[config.mk]
export PLATFORM = asap7
export DESIGN_NAME = apb_master_flat
export DESIGN_NICKNAME = d
export VERILOG_FILES = /design/src/rtl/apb_master_if.sv /design/src/rtl/apb_master.sv /design/src/flat_wrapper.sv
export SDC_FILE = /design/constraint.sdc
export NUM_CORES = 1
export LEC_CHECK = 0
export BUFFER_PORTS_ARGS = -buffer_cell BUFx2_ASAP7_75t_R
export CAP_MARGIN = 25
export CORE_UTILIZATION = 56
export CORNER = TC
export CTS_CLUSTER_DIAMETER = 25
export DETAILED_ROUTE_END_ITERATION = 7
export PLACE_DENSITY = 0.88
export SETUP_SLACK_MARGIN = 10.0
export SYNTH_ARGS = -nofsm -noshare
export SYNTH_HDL_FRONTEND = slang
export SYNTH_SLANG_ARGS = --single-unit
[constraint.sdc]
# times in ps, capacitances in fF
create_clock -name clk -period 430 [get_ports clk]
set_input_delay 21.5 -clock clk [delete_from_list [all_inputs] [get_ports clk]]
set_output_delay 21.5 -clock clk [all_outputs]
set_load 5 [all_outputs]
[src/rtl/apb_master_if.sv]
// Request/response handshake plus APB (AMBA 3) pins for apb_master.
// The master modport is the bridge; the slave modport is requester plus APB slave.
interface apb_master_if #(
    parameter int ADDR_W = 16,
    parameter int DATA_W = 32
);
    logic              req_valid;
    logic              req_ready;
    logic              req_write;
    logic [ADDR_W-1:0] req_addr;
    logic [DATA_W-1:0] req_wdata;
    logic              rsp_valid;
    logic [DATA_W-1:0] rsp_rdata;
    logic              rsp_err;
    logic [ADDR_W-1:0] PAddr;
    logic              PWrite;
    logic              PSel;
    logic              PEnable;
    logic [DATA_W-1:0] PWData;
    logic [DATA_W-1:0] PRData;
    logic              PReady;
    logic              PSlvErr;

    modport master (
        input  req_valid, req_write, req_addr, req_wdata, PRData, PReady, PSlvErr,
        output req_ready, rsp_valid, rsp_rdata, rsp_err, PAddr, PWrite, PSel, PEnable, PWData
    );

    modport slave (
        output req_valid, req_write, req_addr, req_wdata, PRData, PReady, PSlvErr,
        input  req_ready, rsp_valid, rsp_rdata, rsp_err, PAddr, PWrite, PSel, PEnable, PWData
    );
endinterface

[src/rtl/apb_master.sv]
// Single-outstanding APB master: request handshake -> SETUP/ACCESS transfer -> response pulse.
// Optional ACCESS wait-state timeout enabled by defining APB_MASTER_TIMEOUT_EN.
module apb_master #(
    parameter int ADDR_W      = 16,
    parameter int DATA_W      = 32,
    parameter int TIMEOUT_CYC = 16
) (
    input  logic         clk,
    input  logic         Rst,
    apb_master_if.master bus
);
    if (!(DATA_W == 8 || DATA_W == 16 || DATA_W == 32) || TIMEOUT_CYC < 1) begin : g_param_check
        $error("apb_master: unsupported DATA_W or TIMEOUT_CYC");
    end

    typedef enum logic [1:0] {IDLE, SETUP, ACCESS} state_e;

    state_e            state_q;
    logic              req_ready_q;
    logic              rsp_valid_q;
    logic              rsp_err_q;
    logic [DATA_W-1:0] rsp_rdata_q;
    logic [ADDR_W-1:0] paddr_q;
    logic              pwrite_q;
    logic              psel_q;
    logic              penable_q;
    logic [DATA_W-1:0] pwdata_q;

    // Slave outputs are only meaningful in a completing ACCESS cycle.
    logic sample_en;
    logic timeout;
    assign sample_en = psel_q && penable_q && bus.PReady;

`ifdef APB_MASTER_TIMEOUT_EN
    localparam int WAIT_W = $clog2(TIMEOUT_CYC + 1);
    logic [WAIT_W-1:0] wait_q;

    assign timeout = (state_q == ACCESS) && !bus.PReady && (wait_q == WAIT_W'(TIMEOUT_CYC - 1));

    always_ff @(posedge clk or negedge Rst) begin
        if (!Rst) begin
            wait_q <= '0;
        end else if (state_q == SETUP) begin
            wait_q <= '0;
        end else if (state_q == ACCESS && !bus.PReady) begin
            wait_q <= wait_q + 1'b1;
        end
    end
`else
    assign timeout = 1'b0;
`endif

    always_ff @(posedge clk or negedge Rst) begin
        if (!Rst) begin
            state_q     <= IDLE;
            req_ready_q <= 1'b0;
            rsp_valid_q <= 1'b0;
            rsp_err_q   <= 1'b0;
            rsp_rdata_q <= '0;
            paddr_q     <= '0;
            pwrite_q    <= 1'b0;
            psel_q      <= 1'b0;
            penable_q   <= 1'b0;
            pwdata_q    <= '0;
        end else begin
            rsp_valid_q <= 1'b0;
            case (state_q)
                IDLE: begin
                    req_ready_q <= 1'b1;
                    if (bus.req_valid && req_ready_q) begin
                        paddr_q     <= bus.req_addr;
                        pwrite_q    <= bus.req_write;
                        if (bus.req_write) begin
                            pwdata_q <= bus.req_wdata;
                        end
                        psel_q      <= 1'b1;
                        req_ready_q <= 1'b0;
                        state_q     <= SETUP;
                    end
                end
                SETUP: begin
                    penable_q <= 1'b1;
                    state_q   <= ACCESS;
                end
                ACCESS: begin
                    if (sample_en || timeout) begin
                        rsp_rdata_q <= (sample_en && !pwrite_q) ? bus.PRData : '0;
                        rsp_err_q   <= sample_en ? bus.PSlvErr : 1'b1;
                        rsp_valid_q <= 1'b1;
                        psel_q      <= 1'b0;
                        penable_q   <= 1'b0;
                        req_ready_q <= 1'b1;
                        state_q     <= IDLE;
                    end
                end
                default: begin
                    psel_q    <= 1'b0;
                    penable_q <= 1'b0;
                    state_q   <= IDLE;
                end
            endcase
        end
    end

    assign bus.req_ready = req_ready_q;
    assign bus.rsp_valid = rsp_valid_q;
    assign bus.rsp_rdata = rsp_rdata_q;
    assign bus.rsp_err   = rsp_err_q;
    assign bus.PAddr     = paddr_q;
    assign bus.PWrite    = pwrite_q;
    assign bus.PSel      = psel_q;
    assign bus.PEnable   = penable_q;
    assign bus.PWData    = pwdata_q;
endmodule
[src/flat_wrapper.sv]
// flat-port wrapper written by rule: the top's interface ports become plain ports
module apb_master_flat 
#(
    parameter int ADDR_W      = 16,
    parameter int DATA_W      = 32,
    parameter int TIMEOUT_CYC = 16
)
  (clk, Rst, bus_req_valid, bus_req_write, bus_req_addr, bus_req_wdata, bus_PRData, bus_PReady, bus_PSlvErr, bus_req_ready, bus_rsp_valid, bus_rsp_rdata, bus_rsp_err, bus_PAddr, bus_PWrite, bus_PSel, bus_PEnable, bus_PWData);
  apb_master_if #(.ADDR_W(ADDR_W), .DATA_W(DATA_W)) bus_i ();
  input  logic clk;
  input  logic Rst;
  input wire logic [$bits(bus_i.req_valid)-1:0] bus_req_valid;
  input wire logic [$bits(bus_i.req_write)-1:0] bus_req_write;
  input wire logic [$bits(bus_i.req_addr)-1:0] bus_req_addr;
  input wire logic [$bits(bus_i.req_wdata)-1:0] bus_req_wdata;
  input wire logic [$bits(bus_i.PRData)-1:0] bus_PRData;
  input wire logic [$bits(bus_i.PReady)-1:0] bus_PReady;
  input wire logic [$bits(bus_i.PSlvErr)-1:0] bus_PSlvErr;
  output wire logic [$bits(bus_i.req_ready)-1:0] bus_req_ready;
  output wire logic [$bits(bus_i.rsp_valid)-1:0] bus_rsp_valid;
  output wire logic [$bits(bus_i.rsp_rdata)-1:0] bus_rsp_rdata;
  output wire logic [$bits(bus_i.rsp_err)-1:0] bus_rsp_err;
  output wire logic [$bits(bus_i.PAddr)-1:0] bus_PAddr;
  output wire logic [$bits(bus_i.PWrite)-1:0] bus_PWrite;
  output wire logic [$bits(bus_i.PSel)-1:0] bus_PSel;
  output wire logic [$bits(bus_i.PEnable)-1:0] bus_PEnable;
  output wire logic [$bits(bus_i.PWData)-1:0] bus_PWData;
  assign bus_i.req_valid = bus_req_valid;
  assign bus_i.req_write = bus_req_write;
  assign bus_i.req_addr = bus_req_addr;
  assign bus_i.req_wdata = bus_req_wdata;
  assign bus_i.PRData = bus_PRData;
  assign bus_i.PReady = bus_PReady;
  assign bus_i.PSlvErr = bus_PSlvErr;
  assign bus_req_ready = bus_i.req_ready;
  assign bus_rsp_valid = bus_i.rsp_valid;
  assign bus_rsp_rdata = bus_i.rsp_rdata;
  assign bus_rsp_err = bus_i.rsp_err;
  assign bus_PAddr = bus_i.PAddr;
  assign bus_PWrite = bus_i.PWrite;
  assign bus_PSel = bus_i.PSel;
  assign bus_PEnable = bus_i.PEnable;
  assign bus_PWData = bus_i.PWData;
  apb_master #(.ADDR_W(ADDR_W), .DATA_W(DATA_W), .TIMEOUT_CYC(TIMEOUT_CYC)) u_core (.clk(clk), .Rst(Rst), .bus(bus_i));
endmodule
[asap7_excerpts/config.mk]
# From asap7/config.mk (excerpt)
# The design's config.mk overrides what is set with ?=.
export DONT_USE_CELLS          = *x1p*_ASAP7* *xp*_ASAP7*
export DONT_USE_CELLS          += SDF* ICG*
export IO_PLACER_H             ?= M4
export IO_PLACER_V             ?= M5
export MIN_ROUTING_LAYER       ?= M2
export MIN_CLK_ROUTING_LAYER   ?= M4
export MAX_ROUTING_LAYER       ?= M7
[asap7_excerpts/tech.lef]
# From asap7/lef/asap7_tech_1x_201209.lef (excerpt)
LAYER M2
  TYPE ROUTING ;
  DIRECTION HORIZONTAL ;
  WIDTH 0.018 ;
  PITCH 0.045 0.036 ;
END M2
LAYER M3
  TYPE ROUTING ;
  DIRECTION VERTICAL ;
  PITCH 0.036 ;
  WIDTH 0.018 ;
END M3
LAYER M4
  TYPE ROUTING ;
  DIRECTION HORIZONTAL ;
  PITCH 0.048 ;
  WIDTH 0.024 ;
END M4
LAYER M5
  TYPE ROUTING ;
  DIRECTION VERTICAL ;
  PITCH 0.048 ;
  WIDTH 0.024 ;
END M5
LAYER M6
  TYPE ROUTING ;
  DIRECTION HORIZONTAL ;
  PITCH 0.064 ;
  WIDTH 0.032 ;
END M6
LAYER M7
  TYPE ROUTING ;
  DIRECTION VERTICAL ;
  PITCH 0.064 ;
  WIDTH 0.032 ;
  TYPE ROUTING ;
  DIRECTION VERTICAL ;
END M7
# From asap7/lef/asap7sc7p5t_28_R_1x_220121a.lef (excerpt)
SITE asap7sc7p5t
  CLASS CORE ;
  SIZE 0.054 BY 0.270 ;
END asap7sc7p5t
[asap7_excerpts/setRC.tcl]
# From asap7/setRC.tcl (excerpt)
# kohm/um and fF/um, for estimates until the routed wires are extracted.
set_layer_rc -layer M2 -resistance 4.62311E-02 -capacitance 1.84542E-01
set_layer_rc -layer M3 -resistance 3.63251E-02 -capacitance 1.53955E-01
set_layer_rc -layer M4 -resistance 2.03083E-02 -capacitance 1.89434E-01
set_layer_rc -layer M5 -resistance 1.93005E-02 -capacitance 1.71593E-01
set_layer_rc -layer M6 -resistance 1.18619E-02 -capacitance 1.76146E-01
set_layer_rc -layer M7 -resistance 1.25311E-02 -capacitance 1.47030E-01
set_wire_rc -signal -resistance 3.23151E-02 -capacitance 1.73323E-01
set_wire_rc -clock -resistance 5.13971E-02 -capacitance 1.44549E-01
[asap7_excerpts/cells.lib]
/* Parts of the Liberty data used for synthesis and timing (excerpt, values as in the source). It
   holds, for a selection of cell families, the type with the most total area after synthesis of the
   first run. It also covers part of the worst setup path after synthesis of the first run. Some of
   that path's arcs have their delay table, with only the index points near the path's slews and
   loads. Units and nominal conditions, the same in each file, are given once. Other cells,
   attributes and tables are omitted. */
/* asap7/lib/NLDM/asap7sc7p5t_INVBUF_RVT_TT_nldm_220122.lib.gz */
library (asap7sc7p5t_INVBUF_RVT_TT_nldm_211120) {
  delay_model : table_lookup;
  capacitive_load_unit (1,ff);
  leakage_power_unit : "1pW";
  time_unit : "1ps";
  voltage_unit : "1V";
  nom_temperature : 25;
  nom_voltage : 0.7;
  operating_conditions (PVT_0P7V_25C) {
    process : 1;
    temperature : 25;
    voltage : 0.7;
  }
  lu_table_template (delay_template_7x7_x1) {
    variable_1 : input_net_transition;
    variable_2 : total_output_net_capacitance;
  }
  cell (BUFx3_ASAP7_75t_R) {
    area : 0.08748;
    pin (Y) {
      direction : output;
      function : "A";
      max_capacitance : 92.16;
      timing () {
        related_pin : "A";
        timing_sense : positive_unate;
        timing_type : combinational;
        cell_rise (delay_template_7x7_x1) {
          index_1 ("10, 20, 40, 80");
          index_2 ("2.88, 5.76, 11.52");
          values ( \
            "19.5031, 23.7218, 31.6066", \
            "22.7706, 26.961, 34.7612", \
            "28.069, 32.3295, 40.228", \
            "35.2581, 39.5581, 47.4627" \
          );
        }
      }
    }
    pin (A) {
      direction : input;
      capacitance : 0.62959;
      rise_capacitance : 0.62959;
      fall_capacitance : 0.629566;
    }
  }
  cell (INVx1_ASAP7_75t_R) {
    area : 0.04374;
    leakage_power () {
      value : 51.1588;
    }
    pin (Y) {
      direction : output;
      function : "!A";
      max_capacitance : 46.08;
    }
    pin (A) {
      direction : input;
      capacitance : 0.619928;
      rise_capacitance : 0.619928;
      fall_capacitance : 0.619647;
    }
  }
  cell (INVx2_ASAP7_75t_R) {
    area : 0.05832;
    pin (Y) {
      direction : output;
      function : "!A";
      max_capacitance : 92.16;
      timing () {
        related_pin : "A";
        timing_sense : negative_unate;
        timing_type : combinational;
        cell_rise (delay_template_7x7_x1) {
          index_1 ("40, 80, 160");
          index_2 ("2.88, 5.76, 11.52");
          values ( \
            "20.0835, 27.8112, 39.6002", \
            "27.2426, 38.1003, 53.869", \
            "36.9854, 52.263, 74.0819" \
          );
        }
      }
    }
    pin (A) {
      direction : input;
      capacitance : 1.19281;
      rise_capacitance : 1.19281;
      fall_capacitance : 1.19161;
    }
  }
}
/* asap7/lib/NLDM/asap7sc7p5t_OA_RVT_TT_nldm_211120.lib.gz */
library (asap7sc7p5t_OA_RVT_TT_nldm_211120) {
  lu_table_template (delay_template_7x7_x1) {
    variable_1 : input_net_transition;
    variable_2 : total_output_net_capacitance;
  }
  cell (OA21x2_ASAP7_75t_R) {
    area : 0.10206;
    leakage_power () {
      value : 177.822;
    }
    pin (Y) {
      direction : output;
      function : "(A1 * B) + (A2 * B)";
      max_capacitance : 92.16;
      timing () {
        related_pin : "A2";
        timing_sense : positive_unate;
        timing_type : combinational;
        cell_rise (delay_template_7x7_x1) {
          index_1 ("20, 40");
          index_2 ("1.44, 2.88, 5.76");
          values ( \
            "25.0815, 28.7889, 35.1427", \
            "30.4579, 34.2161, 40.6171" \
          );
        }
      }
    }
    pin (A1) {
      direction : input;
      capacitance : 0.554684;
      rise_capacitance : 0.547145;
      fall_capacitance : 0.554684;
    }
    pin (A2) {
      direction : input;
      capacitance : 0.584891;
      rise_capacitance : 0.583924;
      fall_capacitance : 0.584891;
    }
    pin (B) {
      direction : input;
      capacitance : 0.572654;
      rise_capacitance : 0.572654;
      fall_capacitance : 0.565111;
    }
  }
}
/* asap7/lib/NLDM/asap7sc7p5t_SEQ_RVT_TT_nldm_220123.lib */
library (asap7sc7p5t_SEQ_RVT_TT_nldm_220123) {
  lu_table_template (delay_template_7x7) {
    variable_1 : input_net_transition;
    variable_2 : total_output_net_capacitance;
  }
  cell (DFFASRHQNx1_ASAP7_75t_R) {
    area : 0.37908;
    leakage_power () {
      value : 288.555;
    }
    pin (QN) {
      direction : output;
      function : "IQN";
      max_capacitance : 46.08;
      timing () {
        related_pin : "CLK";
        timing_sense : non_unate;
        timing_type : rising_edge;
        cell_fall (delay_template_7x7) {
          index_1 ("5, 10");
          index_2 ("2.88, 5.76, 11.52");
          values ( \
            "67.2161, 80.6453, 102.26", \
            "68.9454, 82.3745, 103.994" \
          );
        }
      }
    }
    pin (CLK) {
      direction : input;
      capacitance : 0.462899;
      rise_capacitance : 0.462899;
      fall_capacitance : 0.461096;
    }
    pin (D) {
      direction : input;
      capacitance : 0.561679;
      rise_capacitance : 0.561679;
      fall_capacitance : 0.558755;
    }
    pin (RESETN) {
      direction : input;
      capacitance : 0.73979;
      rise_capacitance : 0.73979;
      fall_capacitance : 0.737324;
    }
    pin (SETN) {
      direction : input;
      capacitance : 1.07945;
      rise_capacitance : 1.07724;
      fall_capacitance : 1.07945;
    }
    ff (IQN,IQNN) {
      clear : "!SETN";
      clocked_on : "CLK";
      next_state : "!D";
      preset : "!RESETN";
    }
  }
}
/* asap7/lib/NLDM/asap7sc7p5t_SIMPLE_RVT_TT_nldm_211120.lib.gz */
library (asap7sc7p5t_SIMPLE_RVT_TT_nldm_211120) {
  lu_table_template (delay_template_7x7_x1) {
    variable_1 : input_net_transition;
    variable_2 : total_output_net_capacitance;
  }
  cell (AND5x2_ASAP7_75t_R) {
    area : 0.2916;
    pin (Y) {
      direction : output;
      function : "(A * B * C * D * E)";
      max_capacitance : 368.64;
      timing () {
        related_pin : "A";
        timing_sense : positive_unate;
        timing_type : combinational;
        cell_rise (delay_template_7x7_x1) {
          index_1 ("10, 20, 40, 80");
          index_2 ("5.76, 11.52, 23.04");
          values ( \
            "41.8915, 55.0147, 78.7734", \
            "44.4316, 57.5527, 81.3121", \
            "49.6439, 62.7657, 86.5564", \
            "56.8208, 70.3166, 94.2847" \
          );
        }
      }
    }
    pin (A) {
      direction : input;
      capacitance : 0.997415;
      rise_capacitance : 0.99156;
      fall_capacitance : 0.997415;
    }
    pin (B) {
      direction : input;
      capacitance : 0.948971;
      rise_capacitance : 0.948971;
      fall_capacitance : 0.914831;
    }
    pin (C) {
      direction : input;
      capacitance : 0.977818;
      rise_capacitance : 0.977818;
      fall_capacitance : 0.94302;
    }
    pin (D) {
      direction : input;
      capacitance : 0.947618;
      rise_capacitance : 0.947618;
      fall_capacitance : 0.90668;
    }
    pin (E) {
      direction : input;
      capacitance : 0.934934;
      rise_capacitance : 0.934934;
      fall_capacitance : 0.895598;
    }
  }
  cell (OR5x1_ASAP7_75t_R) {
    area : 0.11664;
    leakage_power () {
      value : 76.8221;
    }
    pin (Y) {
      direction : output;
      function : "(A) + (B) + (C) + (D) + (E)";
      max_capacitance : 46.08;
    }
    pin (A) {
      direction : input;
      capacitance : 0.516661;
      rise_capacitance : 0.516661;
      fall_capacitance : 0.515297;
    }
    pin (B) {
      direction : input;
      capacitance : 0.469667;
      rise_capacitance : 0.458156;
      fall_capacitance : 0.469667;
    }
    pin (C) {
      direction : input;
      capacitance : 0.468006;
      rise_capacitance : 0.456165;
      fall_capacitance : 0.468006;
    }
    pin (D) {
      direction : input;
      capacitance : 0.468636;
      rise_capacitance : 0.457041;
      fall_capacitance : 0.468636;
    }
    pin (E) {
      direction : input;
      capacitance : 0.505944;
      rise_capacitance : 0.493509;
      fall_capacitance : 0.505944;
    }
  }
}
======== The excerpt's cells in the synthesized netlist of the first run ========
cells by type
  library cell      number  area of all instances (µm²)
  DFFASRHQNx1       88      33.359
  OA21x2            82      8.369
  OR5x1             65      7.582
  INVx1             85      3.718
  AND5x2            2       0.583
  BUFx3             6       0.525
  INVx2             5       0.292
  other types (14)  95      9.040
  all cells         428     63.467

======== Slew, load and delay along the worst setup path after synthesis of the first run ========
Ideal clock, no wire load.
start of the path
  path type ............................... register to register
  clock arrival at the launching flip-flop .. 0.0 ps
arcs
  library cell  pins       edges         slew at the input (ps)  load capacitance (fF)  arc delay (ps)  output arrival (ps)
  DFFASRHQNx1   CLK to QN  rise to fall  0.0                     4.45                   72.8            72.8
  INVx2         A to Y     fall to rise  48.2                    5.99                   30.4            103.2
  AND5x2        A to Y     rise to rise  36.4                    3.62                   43.8            147.1
  BUFx3         A to Y     rise to rise  26.8                    5.84                   28.9            176.0
  OA21x2        A2 to Y    rise to rise  21.5                    0.56                   23.2            199.2
end of the path
  data arrival time ....................... 199.2 ps
  data required time ...................... 411.0 ps
  path slack .............................. 211.9 ps

==> qor.yml, run 1 <==
status: "complete, no violations"
drcViolationCount: 0
rsz0062_at_grt: "no"
hold_violations: 0
startpoint_type: "register"
cts-htree-levels: 3
ys.flop_type: "DFFASRHQNx1"
fin_crit_ps: 310
ys_warn_count: 1
end_kind: "output port"
initialDrtViolationCount: 87
yosysSeqAreaShare: 0.526
rows: 39
finish.utilization: 0.737
maxCapViolations: 0
cp_num_buf_inv: 2
cts.sinks: 88
cts-buffers-inserted: 9
die_area_um2: 160
path_depth: 2
wl_um: 1500
clkSlewWorstSetupHoldPaths_ps: 40
cts_root_buf: "BUFx2"
crit_fanout: 33
first_pass_iters: 4
power.leakage_uw: 0.0536
via_per_inst: 6.90
hold_path_end: "u_core.bus.PWData[20]"
grt_pass1_wl_um: 2330
rr_endpoint: "u_core.bus.PWData[14]"
cts_buffer_depth: 2
rrSetupSlack_ps: 144
grt_pass1_vias: 4838
pre_cts_ws_ps: 147
worstMarginPinSlew_ps: 217
fmaxAchievable_mhz: 3230
path_delay_family: "flip-flops"
setup_ws_ps: 120
min_period_over_period: 0.721
grt_use_total: 0.112
clk_latency_ps: 64
arrival_ps: 288
path_class: "register to output port"
crit_path_cell_trace: "INVx1 > BUFx2"
r2r_cells: 3
core_area_um2: 111
wl_m4_um: 181
dieHeight_um: 12.6
die_w_um: 12.6
drt.antenna.violating_nets: 0
drv_slew: 0
placed_area_um2: 79.0
netlist_instances: 428
finalSetupViolCount: 0
r2r-start: "u_core.state_q[0]"
peakVddDrop_mv: 8.14
drive_gt1_frac: 0.496
hold-path-cell-count: 3
postSynthAreaPerCell_um2: 0.148
finalPower_uw: 1420
nFillCells: 543
ys_top_cells_by_count: "DFFASRHQNx1, INVx1, OA21x2, OR5x1, AND2x2"
start_util: 0.569
m3_length_um: 743
worstPathRequired_ps: 409
min_path_type: "input port to register"
m2Wirelength_um: 467
n_antenna_cell: 0
synthArstFlopShare: 1.00
ys_types: 21
skew_ps: 5.21
synth_top_area_frac: 0.526
cts_resized: 0
synth.area.top_cells: "DFFASRHQNx1, OA21x2, OR5x1"
portBuffers: 171
ys_seq_elements: 88
cp_slowest_cell: "DFFASRHQNx1"
vias: 5268
yosysTopAreaCell: "DFFASRHQNx1"
syn2layout_area_growth_pct: 29.5
netlist_area_um2: 63.5
hold_path_startpoint: "bus_req_wdata[20]"
globalplace.congestion: 0.560
io_pins: 172
slowest_delay_ps: 149
wl_per_cell_um: 1.97
nNetsFinal: 766
stdcell_area_um2: 82.2
slew_headroom: 0.321
hpwl_um: 1080
p_per_area_nw_per_um2: 17200
grt-ovfl-total: 0
cts_tree: "done"
synth.most_common_cell: "DFFASRHQNx1"
final.setup.tns_ps: 0
grt_start_max_net_pins: 52
==> layer usage <==
metal | vias to the layer above | GRT usage | share of wire
M1 | 1896 | - | -
M2 | 2739 | 0.243 | 0.31
M3 | 508 | 0.220 | 0.49
M4 | 125 | 0.0306 | 0.12
M5 | 0 | 0.0581 | 0.073
M6 | 0 | 0 | 0
M7 | - | 0 | 0
==> state kept, by name, indices dropped and copies added (netlist names) <==
name	count
u_core.bus.req_ready	1
u_core.bus.PEnable	1
u_core.bus.PWData	32
u_core.bus.PWrite	1
u_core.bus.PAddr	16
u_core.state_q	2
u_core.bus.rsp_err	1
u_core.bus.rsp_rdata	32
u_core.bus.rsp_valid	1
u_core.bus.PSel	1
==> area by class of cell <==
type / instances / area, um^2 / share of cell area
clock buffers: 15 / 1.63 / 0.0199
clock inverters: 1 / 0.0729 / 0.000887
inverters: 91 / 4.10 / 0.0499
multi-input cells: 207 / 22.2 / 0.271
flip-flops and latches: 88 / 33.4 / 0.406
well taps: 78 / 2.27 / 0.0277
tie cells: 88 / 3.85 / 0.0469
repair buffers: 195 / 14.6 / 0.178
==> placed cells by master (no fill, tap or decap), types with 2 or more instances in the layout <==
cell type / instances
BUFx2: 200
DFFASRHQNx1: 88
TIEHIx1: 88
INVx1: 85
OA21x2: 82
OR5x1: 65
AND2x2: 33
OR4x1: 16
INVx2: 5
BUFx8: 4
BUFx3: 4
AND5x2: 2
AO21x1: 2
OA22x2: 2
==> logic make-up after synthesis <==
| group | after synthesis | share of synthesized area |
|---|---|---|
| AO/OA/AOI/OAI | 88 | 0.144 |
| buffers and inverters | 132 | 0.123 |
| flip-flops | 88 | 0.526 |
| other | 1 | 0.000689 |
| AND/OR/NAND/NOR | 119 | 0.207 |
==> stage by stage <==
step / hold slack [ps] / cells
after floorplan: 0.337 / 515
after detailed placement: 43.1 / 727
after CTS: 0.181 / 753
after global routing: 1.41 / 763
final: 6.83 / 763
after global placement: 69.6 / 726
==> timing repair <==
action | CTS | global route
hold buffers | 10 | 10
setup buffers | 0 | 0
hold endpoints to repair | 47 | 10
==> tightest hold or removal path, stage by stage <==
cell and delay (ps):
BUFx2 13, OR5x1 18, OA21x2 17
==> power breakdown <==
part,internal [uW],switching (uW),total [uW]
Combinational,313,484,796
Sequential,427,51.0,478
Clock,64.9,76.3,141
Total,805,611,1420
==> worst max path at each step <==
stage / from / end / slack, ps
floorplan: u_core.bus.req_ready / u_core.bus.PWData[10] / 212
global placement: u_core.state_q[0] / u_core.bus.req_ready / 153
detailed placement: u_core.state_q[0] / u_core.bus.req_ready / 147
CTS: u_core.bus.PWrite / bus_PWrite / 113
global route: u_core.bus.PWrite / bus_PWrite / 103
finish: u_core.bus.PWrite / bus_PWrite / 120
Power figures use the tool's default switching activity.
==> run 2, diff against run 1 <==
Settings changed: CORE_UTILIZATION 56 to 52, PLACE_DENSITY 0.88 to 0.82.
Clock period 430 ps to 310 ps, I/O delays scaled along.
==> run 2 against run 1 <==
Against the previous run:
- register-to-register slack worse by 92 ps
- non-clock buffer count grew 24
- total power grew 41%
- utilization decreased by 3.0 points
- cell count increased by 3.4%
- critical path depth grew 1
- clock skew decreased by 1.7 ps
- via count increased by 2.1%
- sequential cell count unchanged
==> qor.yml, run 2 (synthesized netlist as in run 1, its figures left out) <==
status: "complete, no violations"  # unchanged
internal_power_uw: 1140  # was 805 uW
finalSetupViolCount: 0  # unchanged
hold_violations: 0  # unchanged
portBuffers: 171  # unchanged
initialDrtViolationCount: 170  # was 87
peakVddDrop_mv: 12.7  # was 8.14 mV
grt_pass1_vias: 4839  # was 4,838
p_per_area_nw_per_um2: 23700  # was 17,200 nW/um^2
end_kind: "register"  # was output port
layout_common_cells: "BUFx2, DFFASRHQNx1, TIEHIx1, INVx1, OA21x2"  # unchanged
cp-endpoint: "u_core.bus.rsp_rdata[28]"  # was bus_PWrite
core_area_um2: 119  # was 111 um^2
die_w_um: 13.0  # was 12.6 um
skew_ps: 3.49  # was 5.21 ps
place_inst: 734  # was 727
start_util: 0.533  # was 0.569
arrival_ps: 305  # was 288 ps
worstPathRequired_ps: 358  # was 409 ps
r2r_cells: 3  # unchanged
hpwl_um: 1080  # about the same
wl_um: 1520  # was 1500 um
swShare: 0.426  # was 0.431
wl_m4_um: 221  # was 181 um
drv_slew: 0  # unchanged
cts_root_buf: "BUFx4"  # was BUFx2
grt_start_max_net_pins: 52  # unchanged
p_seq_frac: 0.328  # was 0.338
clkPwrFrac: 0.107  # was 0.100
globalplace.congestion: 0.551  # was 0.560
rsz0062_at_grt: "no"  # unchanged
rrSetupSlack_ps: 53  # was 144 ps
drcViolationCount: 0  # unchanged
slew_headroom: 0.310  # was 0.321
clkSlewWorstSetupHoldPaths_ps: 24  # was 40 ps
path_class: "register to register"  # was register to output port
dieHeight_um: 13.0  # was 12.6 um
grt_pass1_wl_um: 2310  # was 2330 um
cts_tree: "done"  # unchanged
vias: 5381  # was 5,268
cts.sinks: 88  # unchanged
via_per_inst: 6.82  # was 6.90
maxCapViolations: 0  # unchanged
fmaxAchievable_mhz: 3890
final_cells: 789  # was 763
p_comb_frac: 0.565  # was 0.562
worstMarginPinSlew_ps: 221  # was 217 ps
min_period_over_period: 0.830
grt-ovfl-total: 0  # unchanged
n_antenna_cell: 0  # unchanged
cts-htree-levels: 3  # unchanged
cts-buffers-inserted: 9  # unchanged
p_switching_uw: 851  # was 611 uW
startpoint_type: "register"  # unchanged
final.setup.tns_ps: 0  # unchanged
io_pins: 172  # unchanged
grt_use_total: 0.107  # was 0.112
rr_endpoint: "u_core.bus.rsp_rdata[28]"  # was u_core.bus.PWData[14]
crit_fanout: 34  # was 33
drive_gt1_frac: 0.513  # was 0.496
drt.antenna.violating_nets: 0  # unchanged
fin_crit_ps: 257
min_path_type: "input port to register"  # unchanged
m3_length_um: 736  # was 743 um
clk_latency_ps: 63  # was 64 ps
startpoint: "u_core.state_q[1]"  # was u_core.bus.PWrite
rows: 40  # was 39
first_pass_iters: 4  # unchanged
die_area_um2: 170  # was 160 um^2
final_common_cell: "BUFx2"  # unchanged
power.leakage_uw: 0.0556  # was 0.0536 uW
cts_buffer_depth: 2  # unchanged
nNetsFinal: 790  # was 766
wl_per_cell_um: 1.93  # was 1.97 um
postCtsSetupBuffers: 0  # unchanged
m2Wirelength_um: 465  # was 467 um
syn2layout_area_growth_pct: 32.5  # was 29.5%
r2r-start: "u_core.state_q[1]"  # was u_core.state_q[0]
==> run 2: cell types whose count changed in the layout (fill, tap and decap cells not counted), moves of 2 or more <==
| cell | previous run | this run |
|---|---|---|
| BUFx2 | 200 | 211 |
| BUFx8 | 4 | 2 |
| BUFx4 | 0 | 9 |
| BUFx3 | 4 | 6 |
| BUFx6f | 0 | 4 |
==> run 2: cell type report <==
class	instances	area (um^2)
flip-flops and latches	88	33.4
clock buffers	15	1.82
tie cells	88	3.85
inverters	91	4.10
repair buffers	219	16.3
fillers	586	34.9
well taps	80	2.33
multi-input cells	207	22.2
clock inverters	1	0.0729
==> run 2: timing repair <==
item                                    in CTS  in global routing
endpoints found under the setup margin       0                  0
hold buffers                                20                 19
gates resized for setup                      0                  0
endpoints found under the hold margin       64                 19
==> run 2: how the worst min path moves through the flow <==
| stage | from | to | slack (ps) | cells past startpoint |
|---|---|---|---|---|
| floorplan | Rst | u_core.bus.PAddr[0] | -6 | 0 |
| global placement | Rst | u_core.bus.rsp_rdata[18] | 43 | 1 |
| detailed placement | Rst | u_core.bus.rsp_rdata[18] | 44 | 1 |
| CTS | bus_req_addr[8] | u_core.bus.PAddr[8] | 0.5 | 3 |
| global route | bus_req_wdata[13] | u_core.bus.PWData[13] | 0.3 | 3 |
| finish | bus_req_wdata[13] | u_core.bus.PWData[13] | 3 | 3 |
==> run 2: layer usage <==
| metal | part of all wire | track usage |
|---|---|---|
| M2 | 0.31 | 0.233 |
| M3 | 0.48 | 0.203 |
| M4 | 0.15 | 0.0467 |
| M5 | 0.066 | 0.0494 |
| M6 | 0 | 0 |
| M7 | 0 | 0 |
==> run 2: stage by stage <==
| stage | total power [uW] | util | instance area, um^2 | hold WS (ps) | setup slack (ps) |
|---|---|---|---|---|---|
| 3_3_place_gp | 1770 | 0.667 | 79.4 | 43.3 | 62.8 |
| 5_1_grt | 2050 | 0.707 | 84.1 | 0.273 | 43.5 |
| 2_1_floorplan | 1540 | - | 67.3 | -5.66 | 91.9 |
| 4_1_cts | 2000 | 0.695 | 82.7 | 0.464 | 53.2 |
| 6_report | 2000 | 0.707 | 84.1 | 2.70 | 52.8 |
| 3_5_place_dp | 1780 | 0.667 | 79.4 | 43.6 | 55.9 |
==> run 2: power groups by stage <==
stage               clock network, uW  registers (uW)  logic, uW
detailed placement                  0             667       1120
CTS                               216             655       1130
global placement                    0             662       1110
floorplan                           0             659        879
finish                            214             654       1130
global route                      226             662       1170
==> run 2: worst max-delay path: stages, from the launching register on <==
cell	delay, ps
DFFASRHQNx1	83
INVx2	20
AND5x2	90
OA21x2	41
==> run 3, diff against run 2 <==
Clock period 310 ps to 250 ps, I/O delays scaled along.
==> run 3 against run 2 <==
Against the previous run:
- critical path depth increased by 1
- clock power grew 16%
- sequential power up 24%
- total power up 24%
- via count increased by 1.1%
- die area unchanged
- first-iteration DRC count fell by 47%
- cell area grew 1.8%
- sequential share of layout area is 0.71 points lower
- critical endpoint is now u_core.bus.rsp_rdata[29]
==> qor.yml, run 3 (synthesized netlist as in run 1, its figures left out) <==
status: "complete, no violations"  # unchanged
clkSlewWorstSetupHoldPaths_ps: 25  # was 24 ps
worstMarginPinSlew_ps: 194  # was 221 ps
path_delay_family: "flip-flops"  # was simple AND/OR/NAND/NOR gates
grt_pass1_wl_um: 2440  # was 2310 um
grt_start_max_net_pins: 43  # was 52
cts-buffers-inserted: 9  # unchanged
worstPathRequired_ps: 296  # was 358 ps
end_kind: "register"  # unchanged
min_period_over_period: 0.931  # was 0.830
m2Wirelength_um: 492  # was 465 um
maxCapViolations: 0  # unchanged
wl_um: 1590  # was 1520 um
slew_headroom: 0.392  # was 0.310
hold_path_startpoint: "bus_req_wdata[18]"  # was bus_req_wdata[13]
rsz0062_at_grt: "no"  # unchanged
slowest_delay_ps: 76  # was 90 ps
dieHeight_um: 13.0  # unchanged
startpoint: "u_core.state_q[0]"  # was u_core.state_q[1]
peakVddDrop_mv: 15.1  # was 12.7 mV
finalSetupViolCount: 0  # unchanged
core_area_um2: 119  # unchanged
min_path_type: "input port to register"  # unchanged
die_w_um: 13.0  # unchanged
grt_pass1_vias: 5058  # was 4,839
power.leakage_uw: 0.0576  # was 0.0556 uW
cts.sinks: 88  # unchanged
path_class: "register to register"  # unchanged
initialDrtViolationCount: 90  # was 170
globalplace.congestion: 0.544  # was 0.551
first_pass_iters: 3  # was 4
r2r-start: "u_core.state_q[0]"  # was u_core.state_q[1]
final_common_cell: "BUFx2"  # unchanged
p_per_area_nw_per_um2: 29000  # was 23,700 nW/um^2
io_pins: 172  # unchanged
drcViolationCount: 0  # unchanged
wl_per_cell_um: 1.96  # was 1.93 um
clk_latency_ps: 63  # about the same
grt_use_total: 0.113  # was 0.107
cts_tree: "done"  # unchanged
arrival_ps: 279  # was 305 ps
skew_ps: 3.42  # was 3.49 ps
startpoint_type: "register"  # unchanged
via_per_inst: 6.72  # was 6.82
portBuffers: 171  # unchanged
cp_slowest_cell: "DFFASRHQNx1"  # was AND5x2
m3_length_um: 767  # was 736 um
fmaxAchievable_mhz: 4300  # was 3890 MHz
layout_common_cells: "BUFx2, DFFASRHQNx1, TIEHIx1, INVx1, OA21x2"  # unchanged
cts_root_buf: "BUFx4"  # unchanged
grt-ovfl-total: 0  # unchanged
crit_fanout: 34  # unchanged
cts_buffer_depth: 2  # unchanged
drv_slew: 0  # unchanged
syn2layout_area_growth_pct: 34.9  # was 32.5%
fin_crit_ps: 233  # was 257 ps
rows: 40  # unchanged
die_area_um2: 170  # unchanged
final.setup.tns_ps: 0  # unchanged
wl_m4_um: 222  # was 221 um
hold_violations: 0  # unchanged
crit_path_cell_trace: "BUFx3 > AND5x2 > BUFx6f > OA21x2"  # was INVx2 > AND5x2 > OA21x2
setup_ws_ps: 17.3  # was 52.8 ps
hpwl_um: 1100  # was 1080 um
nNetsFinal: 811  # was 790
start_util: 0.533  # unchanged
drive_gt1_frac: 0.527  # was 0.513
whs_ps: 2.62  # was 2.70 ps
cts-htree-levels: 3  # unchanged
drt.antenna.violating_nets: 0  # unchanged
cp_num_buf_inv: 2  # was 1
n_antenna_cell: 0  # unchanged
pre_cts_ws_ps: 14.8  # was 55.9 ps
vias: 5439  # was 5,381
## run 3: cell types whose count changed in the layout (fill, tap and decap cells not counted)
cell | previous run | this run
BUFx2 | 211 | 224
BUFx3 | 6 | 12
INVx3 | 1 | 3
BUFx4f | 0 | 1
BUFx6f | 4 | 3
INVx2 | 5 | 4
## run 3: area by class of cell
type	instances	area (um^2)
sequential	88	33.4
fill	558	33.3
multi-input combinational	207	22.2
timing repair buffer	240	18.1
inverter	91	4.11
tie	88	3.85
tap	80	2.33
clock buffer	13	1.55
clock inverter	2	0.146
## run 3: report_power, final
part	total (uW)	switching, uW	internal [uW]	leakage (uW)
clock	248	133	115	0.00208
sequential	809	70.5	738	0.0162
combinational	1420	862	563	0.0392
## run 3: routing by layer
metal / global-route usage / part of all wire / up-vias
M3: 0.222 / 0.48 / 517
M1: - / - / 1985
M7: 0 / 0 / -
M5: 0.0475 / 0.065 / 4
M4: 0.0410 / 0.14 / 119
M2: 0.248 / 0.31 / 2814
M6: 0 / 0 / 0
## run 3: worst paths after layout
| kind | to | cells past startpoint | slack [ps] |
|---|---|---|---|
| max in group asynchronous | u_core.bus.PWData[19] | 5 | 155 |
| worst min register to register | u_core.bus.PWData[7] | 2 | 71 |
| worst max register to register | u_core.bus.rsp_rdata[29] | 4 | 17 |
| worst min-delay path | u_core.bus.PWData[18] | 3 | 3 |
| worst max-delay path | u_core.bus.rsp_rdata[29] | 4 | 17 |
| min in group asynchronous | u_core.bus.rsp_rdata[11] | 5 | 12 |
## run 3: tightest hold or removal path: stages
cell and delay, ps:
BUFx2 13, OR5x1 19, OA21x2 19
## run 3: timing repair
item | CTS | global route
setup buffers | 0 | 2
setup endpoints to repair | 1 | 5
hold endpoints to repair | 84 | 7
hold buffers | 46 | 7
gates resized for setup | 1 | 1
## run 3: metrics by stage
stage          area [um^2]  utilization  power (uW)  cells
3_3_place_gp          79.9        0.671        2200    739
5_1_grt               85.6        0.720        2560    809
4_1_cts               84.9        0.714        2470    800
3_5_place_dp          79.9        0.671        2220    739
6_report              85.6        0.720        2480    809
2_1_floorplan         67.3            -        1910    515
